==> config.mk <==
export PLATFORM = ihp-sg13g2
export DESIGN_NAME = disp_scan
export DESIGN_NICKNAME = d
export VERILOG_FILES = /design/src/rtl/disp_scan.sv
export SDC_FILE = /design/constraint.sdc
export NUM_CORES = 1
export LEC_CHECK = 0
export ABC_AREA = 1
export ABC_CLOCK_PERIOD_IN_PS = 2400
export BUFFER_PORTS_ARGS = -buffer_cell sg13g2_buf_2
export CAP_MARGIN = 15
export CORE_UTILIZATION = 60
export CTS_BUF_LIST = sg13g2_buf_16
export CTS_CLUSTER_SIZE = 5
export DETAILED_ROUTE_END_ITERATION = 8
export HOLD_SLACK_MARGIN = 0.1
export PLACE_DENSITY = 0.93
export SETUP_SLACK_MARGIN = 0.1
export SYNTH_ARGS = -nofsm -noshare
export SYNTH_HDL_FRONTEND = slang
export SYNTH_SLANG_ARGS = --single-unit
==> constraint.sdc <==
create_clock -name clk -period 2.4 [get_ports clk]
set_input_delay 0.12 -clock clk [delete_from_list [all_inputs] [get_ports clk]]
set_output_delay 0.12 -clock clk [all_outputs]
set_load 0.01 [all_outputs]
==> src/rtl/disp_scan.sv <==
// disp_scan: multiplexed display scanner with blanking between digit slots.
//
// Each digit gets a slot of SLOT_CYCLES clocks. The first BLANK_CYCLES clocks
// of a slot keep all digit selects off. After that the digit is driven.
// New data is loaded into a pending buffer. It is moved into the display
// registers only at a frame boundary, or at once while idle, so a frame never
// shows a mix of old and new digits.
//
// Ports:
//   clk, rst_n      clock, async active-low reset
//   enable          scan enable; low forces IDLE
//   load            one-cycle capture of data_in/dp_in into the pending buffer
//   data_in/dp_in   digit nibbles (digit k at [4k+3:4k]) and decimal points
//   nibble_out      registered nibble of the active digit
//   dp_out          registered decimal point of the active digit
//   digit_en        one-hot digit select (zero while blanking or idle)
//   load_ack        pulses the cycle after pending data is committed
//   frame_tick      pulses on the last cycle of the final digit slot
//
// Optional build macro: LEADING_ZERO_BLANK_EN turns off leading zero digits.
module disp_scan #(
    parameter int DIGITS       = 4,
    parameter int SLOT_CYCLES  = 1000,
    parameter int BLANK_CYCLES = 16
) (
    input  logic                  clk,
    input  logic                  rst_n,
    input  logic                  enable,
    input  logic                  load,
    input  logic [4*DIGITS-1:0]   data_in,
    input  logic [DIGITS-1:0]     dp_in,
    output logic [3:0]            nibble_out,
    output logic                  dp_out,
    output logic [DIGITS-1:0]     digit_en,
    output logic                  load_ack,
    output logic                  frame_tick
);

    localparam int CW = $clog2(SLOT_CYCLES);
    localparam int IW = $clog2(DIGITS);
    localparam logic [CW-1:0] SLOT_LAST  = CW'(SLOT_CYCLES - 1);
    localparam logic [CW-1:0] BLANK_LAST = CW'(BLANK_CYCLES - 1);
    localparam logic [IW-1:0] IDX_LAST   = IW'(DIGITS - 1);

    typedef enum logic [1:0] {S_IDLE, S_BLANK, S_SHOW} state_t;

    state_t                r_state, w_state_nxt;
    logic [CW-1:0]         r_cnt;
    logic [IW-1:0]         r_idx, w_idx_nxt;
    logic                  r_pending;
    logic [4*DIGITS-1:0]   r_pbuf_nib, r_disp_nib, w_disp_nib_nxt;
    logic [DIGITS-1:0]     r_pbuf_dp, r_disp_dp, w_disp_dp_nxt;
    logic [3:0]            r_nib;
    logic                  r_dp;
    logic                  r_ack;
    logic                  w_slot_end, w_frame_tick, w_commit, w_blank_entry;
    logic                  w_supp;

    assign w_slot_end    = (r_state == S_SHOW) && (r_cnt == SLOT_LAST);
    assign w_frame_tick  = enable && w_slot_end && (r_idx == IDX_LAST);
    assign w_commit      = r_pending && (w_frame_tick || r_state == S_IDLE);
    assign w_blank_entry = enable && (r_state == S_IDLE || w_slot_end);

    // Display contents as they will be after this edge. Using this value for
    // the nibble picked at blank entry lets digit 0 of the new frame show
    // freshly committed data.
    assign w_disp_nib_nxt = w_commit ? r_pbuf_nib : r_disp_nib;
    assign w_disp_dp_nxt  = w_commit ? r_pbuf_dp  : r_disp_dp;

    always_comb begin
        w_idx_nxt = r_idx;
        if (!enable || r_state == S_IDLE)
            w_idx_nxt = '0;
        else if (w_slot_end)
            w_idx_nxt = (r_idx == IDX_LAST) ? '0 : r_idx + 1'b1;
    end

    // FSM: state register
    always_ff @(posedge clk or negedge rst_n) begin
        if (!rst_n) r_state <= S_IDLE;
        else        r_state <= w_state_nxt;
    end

    // FSM: next state
    always_comb begin
        w_state_nxt = r_state;
        if (!enable)
            w_state_nxt = S_IDLE;
        else begin
            case (r_state)
                S_IDLE:  w_state_nxt = S_BLANK;
                S_BLANK: if (r_cnt == BLANK_LAST) w_state_nxt = S_SHOW;
                S_SHOW:  if (r_cnt == SLOT_LAST)  w_state_nxt = S_BLANK;
                default: w_state_nxt = S_IDLE;
            endcase
        end
    end

    // FSM: outputs
    always_comb begin
        digit_en   = '0;
        if (r_state == S_SHOW && !w_supp)
            digit_en = {{(DIGITS-1){1'b0}}, 1'b1} << r_idx;
        frame_tick = w_frame_tick;
        nibble_out = r_nib;
        dp_out     = r_dp;
        load_ack   = r_ack;
    end

`ifdef LEADING_ZERO_BLANK_EN
    // A digit is dark when it and every higher digit has nibble 0 and no dp.
    // Digit 0 is never dark. The display registers change only at the frame
    // boundary, so this pattern holds steady for the whole frame.
    logic [DIGITS-1:0] w_lz;
    logic              w_run;
    always_comb begin
        w_lz  = '0;
        w_run = 1'b1;
        for (int k = DIGITS - 1; k >= 1; k--) begin
            w_run   = w_run && (r_disp_nib[4*k +: 4] == 4'd0) && !r_disp_dp[k];
            w_lz[k] = w_run;
        end
    end
    assign w_supp = w_lz[r_idx];
`else
    assign w_supp = 1'b0;
`endif

    always_ff @(posedge clk or negedge rst_n) begin
        if (!rst_n) begin
            r_cnt      <= '0;
            r_idx      <= '0;
            r_pending  <= 1'b0;
            r_pbuf_nib <= '0;
            r_pbuf_dp  <= '0;
            r_disp_nib <= '0;
            r_disp_dp  <= '0;
            r_nib      <= '0;
            r_dp       <= 1'b0;
            r_ack      <= 1'b0;
        end else begin
            if (!enable || r_state == S_IDLE || w_slot_end) r_cnt <= '0;
            else                                             r_cnt <= r_cnt + 1'b1;
            r_idx <= w_idx_nxt;

            // A load in a commit cycle wins over the clear, so it stays pending.
            if (load) begin
                r_pbuf_nib <= data_in;
                r_pbuf_dp  <= dp_in;
                r_pending  <= 1'b1;
            end else if (w_commit) begin
                r_pending  <= 1'b0;
            end

            r_disp_nib <= w_disp_nib_nxt;
            r_disp_dp  <= w_disp_dp_nxt;
            r_ack      <= w_commit;

            if (w_blank_entry) begin
                r_nib <= w_disp_nib_nxt[{w_idx_nxt, 2'b00} +: 4];
                r_dp  <= w_disp_dp_nxt[w_idx_nxt];
            end
        end
    end

endmodule

==> run summary, run 1 <==
Slew headroom: 87.2%
core box area: 7970 um2
failing checks: fanout limit
hold crit path type: in -> reg
cell taking the most area after synthesis: dfrbpq_1
RSZ-0062 raised after global routing: false
layout cell share with drive strength beyond 1: 17.9%
largest cells by area after synthesis: dfrbpq_1 (59%), nand2_1 (11%), nand3_1 (10%), mux2_1 (7.1%), nor3_1 (2.1%)
final worst-path cycle share: 72.9%
sequential area share after synthesis: 58.7%
# IOs: 35
Clock Tree Root: buf_16
initial antenna violation count: 0
Worst path max stage delay: 0.21 ns
Max-Cap Viols: 0
YS warnings: 1
Final Power: 3.93 mW
Reg clk slew, reported paths: 0.02 ns
final setup TNS: 0 ns
WL/cell: 29.2 um
total wire length: 10900 um
Worst path slowest cell: dfrbpq_1
Routed Antenna Nets: 0
first-pass GRT wire length: 16200 um
pins over their fanout limit: 1
Post-CTS Setup Repair Bufs: 0
Synth cell types: 23
WS Path Type: reg -> reg
crit path cell chain: inv_2 > nand3_1 > nor3_1 > nand2_1 > nand2_2 > nand2_2 > buf_1 > nand2_1 > nand3_1 > nand3_1 > nand2_1 > nand2_1 > nand2_1
largest vdd supply drop: 4.63 mV
Cell Area, Synth: 5090 um2
Die Footprint: 16200 um2
Pre-antenna DRT Iters: 4
Max FO, Critical Path: 8
register bit total from synthesis: 61
Pwr per Cell Area: 603 nW/um2
Initial Util: 63.9%
Die X: 127 um
Leakage: 157 nW
Max Buffers Root-to-Sink: 2
critical path arrival: 1.84 ns
drt first-iter violations: 199
dpl cell area: 5460 um2
critical path's top delay family: simple AND/OR/NAND/NOR gates
final HPWL from detailed placement: 6570 um
global route overflow: 0
Via density: 6.55
final hold viol count: 0
post-layout minimum cycle time: 1.75 ns
fin. max-slew vios: 0
worst skew pair latency: 0.21 ns
FMAX: 572 MHz
DIE HEIGHT: 127 um
syn avg cell area: 17.4 um2
Buf/Inv on CP: 2
number of global-route vias before repair: 2342
CTS tree: built
most frequent CP cell: nand2_1
post-synthesis cell count: 292
port bufs: 34
cts bufs inserted: 17
Req. time, crit path: 2.49 ns
area grow syn2layout: 28.1%
largest net degree at the start of global routing: 17
CP Launch Type: flop
CTS sink count: 61
DRC: 0
Synth Net Count: 316
diode count: 0
Placement Rows: 23
GP Congestion: 0.503
post-layout util: 81.8%
final net count: 397
status: complete, but fails checks
Setup crit end kind: flop
final count of negative-setup-slack endpoints: 0
Top FF cell, synth: dfrbpq_1
routed vias: 2449
Worst-Margin Slew: 0.321 ns
Tap Cells: 0
layout filler cell count: 255
CTS H-tree depth: 4
Max Clock Skew: 0.00324 ns
Synth top area share: 58.7%
Design Area, Final: 6520 um2
Overall Global Routing Usage: 9.51%
[through the flow]
step / setup WS [ns] / hold WS [ns] / instances
after floorplan: 1.26 / 0.217 / 292
after global placement: 0.871 / 0.278 / 337
after CTS: 0.733 / 0.101 / 370
after detailed placement: 0.776 / 0.284 / 337
final: 0.651 / 0.132 / 374
after global routing: 0.535 / 0.119 / 374
[path summary, 6_finish.rpt]
kind	to	slack, ns	depth (start not counted)	from
worst max-delay path	nibble_out[0]	0.65	13	r_state[0]
worst min-delay path	r_pbuf_nib[2]	0.13	2	data_in[2]
worst max register to register	nibble_out[0]	0.65	13	r_state[0]
worst min register to register	nibble_out[2]	0.30	2	nibble_out[2]
max in group asynchronous	r_disp_nib[8]	1.51	4	rst_n
min in group asynchronous	r_pbuf_nib[14]	0.16	1	rst_n
[Yosys cell counts (2+ instances only)]
cell type  instances
nand2_2            5
inv_1             17
dfrbpq_1          61
nor3_2             2
nand2_1           76
buf_1              5
buf_2              2
nand4_1            2
mux2_1            20
nor2_2             5
a21oi_1            2
nand3_1           56
nor3_1            12
nor2b_1            2
nor2_1            14
inv_2              2
buf_4              3
[worst register-to-register path: stages, from the launching register on]
cell and delay, ns:
dfrbpq_1 0.21, inv_2 0.06, nand3_1 0.12, nor3_1 0.11, nand2_1 0.12, nand2_2 0.13
nand2_2 0.16, buf_1 0.18, nand2_1 0.09, nand3_1 0.20, nand3_1 0.10, nand2_1 0.06
nand2_1 0.04, nand2_1 0.04
[sequential cells by signal (all words and copies together) (netlist names)]
name        flops
load_ack        1
nibble_out      4
r_pbuf_dp       4
r_pending       1
r_disp_nib     16
r_idx           2
dp_out          1
r_cnt          10
r_state         2
r_disp_dp       4
r_pbuf_nib     16
[logic make-up (layout without fill, tap and decap cells)]
logic type | Yosys count | count (layout) | synth area share, %
AND/OR/NAND/NOR | 177 | 177 | 29.2
flip-flops | 61 | 61 | 58.7
buffers and inverters | 30 | 112 | 4.24
multiplexers | 20 | 20 | 7.13
AO/OA/AOI/OAI | 4 | 4 | 0.784
[placed cells by master, fill, tap and decap left out, drive strengths merged, types with 2 or more instances in the layout]
master        n
a21oi         2
buf          72
dfrbpq       61
dlygate4sd3  17
inv          23
mux2         20
nand2        81
nand3        56
nand4         2
nor2         19
nor2b         2
nor3         14
[layer usage]
layer | global-route usage (%) | wire [um] | share of wire (%)
Metal5 | 0 | 25 | 0.23
Metal4 | 1.41 | 1030 | 9.4
Metal3 | 12.9 | 4170 | 38
Metal2 | 25.5 | 5690 | 52
[cell type report]
cell class / count / area [um2] / area share, %
repair buffers: 72 / 740 / 11.4
multi-input cells: 201 / 1890 / 28.9
clock inverters: 3 / 16.3 / 0.250
clock buffers: 17 / 771 / 11.8
flip-flops and latches: 61 / 2990 / 45.8
inverters: 20 / 118 / 1.81
[what timing repair did]
action / 4_1_cts / 5_1_grt
hold buffers: 13 / 4
hold endpoints to repair: 13 / 4
gates resized for setup: 0 / 0
[where the power goes]
part	switching (mW)	internal (mW)	total [mW]
registers	0.0801	1.75	1.83
logic	0.470	0.240	0.710
clock network	0.370	1.02	1.39
total	0.920	3.01	3.93
(Power assumes the default switching activity.)
==> inputs of run 2 (changes only) <==
--- a/config.mk
+++ b/config.mk
@@ -6,15 +6,15 @@
 export NUM_CORES = 1
 export LEC_CHECK = 0
 export ABC_AREA = 1
-export ABC_CLOCK_PERIOD_IN_PS = 2400
+export ABC_CLOCK_PERIOD_IN_PS = 1750
 export BUFFER_PORTS_ARGS = -buffer_cell sg13g2_buf_2
 export CAP_MARGIN = 15
-export CORE_UTILIZATION = 60
+export CORE_UTILIZATION = 57
 export CTS_BUF_LIST = sg13g2_buf_16
 export CTS_CLUSTER_SIZE = 5
 export DETAILED_ROUTE_END_ITERATION = 8
 export HOLD_SLACK_MARGIN = 0.1
-export PLACE_DENSITY = 0.93
+export PLACE_DENSITY = 0.89
 export SETUP_SLACK_MARGIN = 0.1
 export SYNTH_ARGS = -nofsm -noshare
 export SYNTH_HDL_FRONTEND = slang
==> constraint.sdc (replaced) <==
create_clock -name clk -period 1.75 [get_ports clk]
set_input_delay 0.0875 -clock clk [delete_from_list [all_inputs] [get_ports clk]]
set_output_delay 0.0875 -clock clk [all_outputs]
set_load 0.01 [all_outputs]
==> run 2 against run 1 <==
Against the previous run:
- the run still ends with fanout limit unresolved
- clock skew increased by 0.0025 ns
- sequential power rose by 37%
- sequential share of layout area decreased by 1.2 points
- critical path depth increased by 1
- utilization is 3.4 points lower
- first-iteration DRC count decreased by 9.5%
- register-to-register slack worse by 0.43 ns
- critical path type unchanged
- highest routed layer is now Metal4
==> run summary, run 2 (synthesis results as in run 1) <==
Tap Cells: 0
critical path's top delay family: simple AND/OR/NAND/NOR gates
total wire length: 9790 um
final net count: 410
sw frac: 22.3%
Overall Global Routing Usage: 8.46%
Setup crit end kind: flop
critical path arrival: 1.62 ns
# IOs: 35
RSZ-0062 raised after global routing: false
initial antenna violation count: 0
largest registers: r_disp_nib (16), r_pbuf_nib (16), r_cnt (10)
crit path cell chain: inv_2 > nand3_1 > nor3_1 > nand2_2 > nand2_2 > nand2_2 > buf_2 > buf_1 > nand2_1 > nand3_1 > nand3_1 > nand2_1 > nand2_1 > nand2_1
FMAX: 654 MHz
drt first-iter violations: 180
final worst-path cycle share: 87.3%
final count of negative-setup-slack endpoints: 0
final hold viol count: 0
Clock power frac: 35.5%
Initial Util: 59.7%
Pre-antenna DRT Iters: 4
hold crit path type: in -> reg
CTS H-tree depth: 4
final HPWL from detailed placement: 6550 um
CP Launch Type: flop
global route overflow: 0
cts bufs inserted: 17
final setup TNS: 0 ns
Max-Cap Viols: 0
Max Clock Skew: 0.00574 ns
P_int: 4.15 mW
status: complete, but fails checks
Max Buffers Root-to-Sink: 2
Max FO, Critical Path: 7
Clock Tree Root: buf_16
post-layout util: 78.4%
most frequent cells in the layout: nand2_1 (75), dfrbpq_1 (61), nand3_1 (56), buf_2 (37), buf_1 (23)
Worst path slowest cell: dfrbpq_1
Placement Rows: 24
CTS tree: built
Die Footprint: 16800 um2
WS Path Type: reg -> reg
first-pass GRT wire length: 15000 um
WL/cell: 25.3 um
Reg clk slew, reported paths: 0.02 ns
Placed Instances: 340
post-layout minimum cycle time: 1.53 ns
routed vias: 2416
number of global-route vias before repair: 2340
hold slack final: 0.150 ns
failing checks: fanout limit
most common cell after layout, fill and taps aside: nand2_1
Die X: 130 um
largest net degree at the start of global routing: 17
Req. time, crit path: 1.84 ns
Slew headroom: 90.2%
Via density: 6.24
DRC: 0
fin. max-slew vios: 0
largest vdd supply drop: 11.4 mV
Pwr per Cell Area: 798 nW/um2
Sequential Power Share: 47.0%
Sw Pwr: 1.19 mW
area grow syn2layout: 31.5%
Buf/Inv on CP: 3
Worst-Margin Slew: 0.245 ns
core box area: 8530 um2
Leakage: 182 nW
layout filler cell count: 300
Routed Antenna Nets: 0
GP Congestion: 0.498
worst skew pair latency: 0.21 ns
Worst path max stage delay: 0.21 ns
CTS sink count: 61
Comb pwr share: 17.6%
pins over their fanout limit: 1
most frequent CP cell: nand2_1
diode count: 0
final instance count without filler cells: 387
layout cell share with drive strength beyond 1: 19.1%
DIE HEIGHT: 130 um
port bufs: 34
==> run 2: metrics by stage <==
| step | instance area (um2) | power (mW) | worst slack (ns) |
|---|---|---|---|
| final | 6690 | 5.34 | 0.222 |
| after CTS | 6620 | 5.32 | 0.168 |
| after detailed placement | 5480 | 3.37 | 0.211 |
| after floorplan | 5090 | 3.10 | 0.606 |
| after global placement | 5480 | 3.31 | 0.276 |
| after global routing | 6690 | 5.54 | 0.0910 |
==> run 2: repair_timing <==
action,CTS,global route
setup buffers,0,5
hold endpoints to repair,21,1
hold buffers,21,1
setup endpoints to repair,0,5
gates resized for setup,0,4
==> run 2: worst paths after layout <==
path | startpoint | cells past startpoint | endpoint | slack (ns)
hold reg to reg | r_cnt[0] | 1 | r_cnt[0] | 0.28
setup reg to reg | r_state[0] | 14 | nibble_out[3] | 0.22
setup / recovery | r_state[0] | 14 | nibble_out[3] | 0.22
hold / removal | load | 2 | r_pbuf_dp[0] | 0.15
min in group asynchronous | rst_n | 2 | r_pbuf_nib[0] | 0.50
max in group asynchronous | rst_n | 4 | nibble_out[3] | 0.77
==> run 2: layer usage <==
metal,track usage [%],vias to the layer above,wire [um]
Metal2,23.2,1113,5230
Metal5,0,-,0
Metal4,0,0,650
Metal3,12.0,92,3910
Metal1,-,1211,-
==> run 2: layout make-up <==
cell class / instances / area [um2] / share of cell area [%]
clock inverters: 3 / 16.3 / 0.244
inverters: 20 / 118 / 1.76
flip-flops and latches: 61 / 2990 / 44.6
clock buffers: 17 / 771 / 11.5
repair buffers: 85 / 905 / 13.5
multi-input cells: 201 / 1890 / 28.3
==> run 2: power groups by stage <==
stage	sequential, mW	clock [mW]	combinational (mW)
floorplan	2.49	0	0.607
global placement	2.51	0	0.805
detailed placement	2.51	0	0.856
CTS	2.51	1.91	0.903
global route	2.53	1.96	1.04
finish	2.51	1.89	0.938
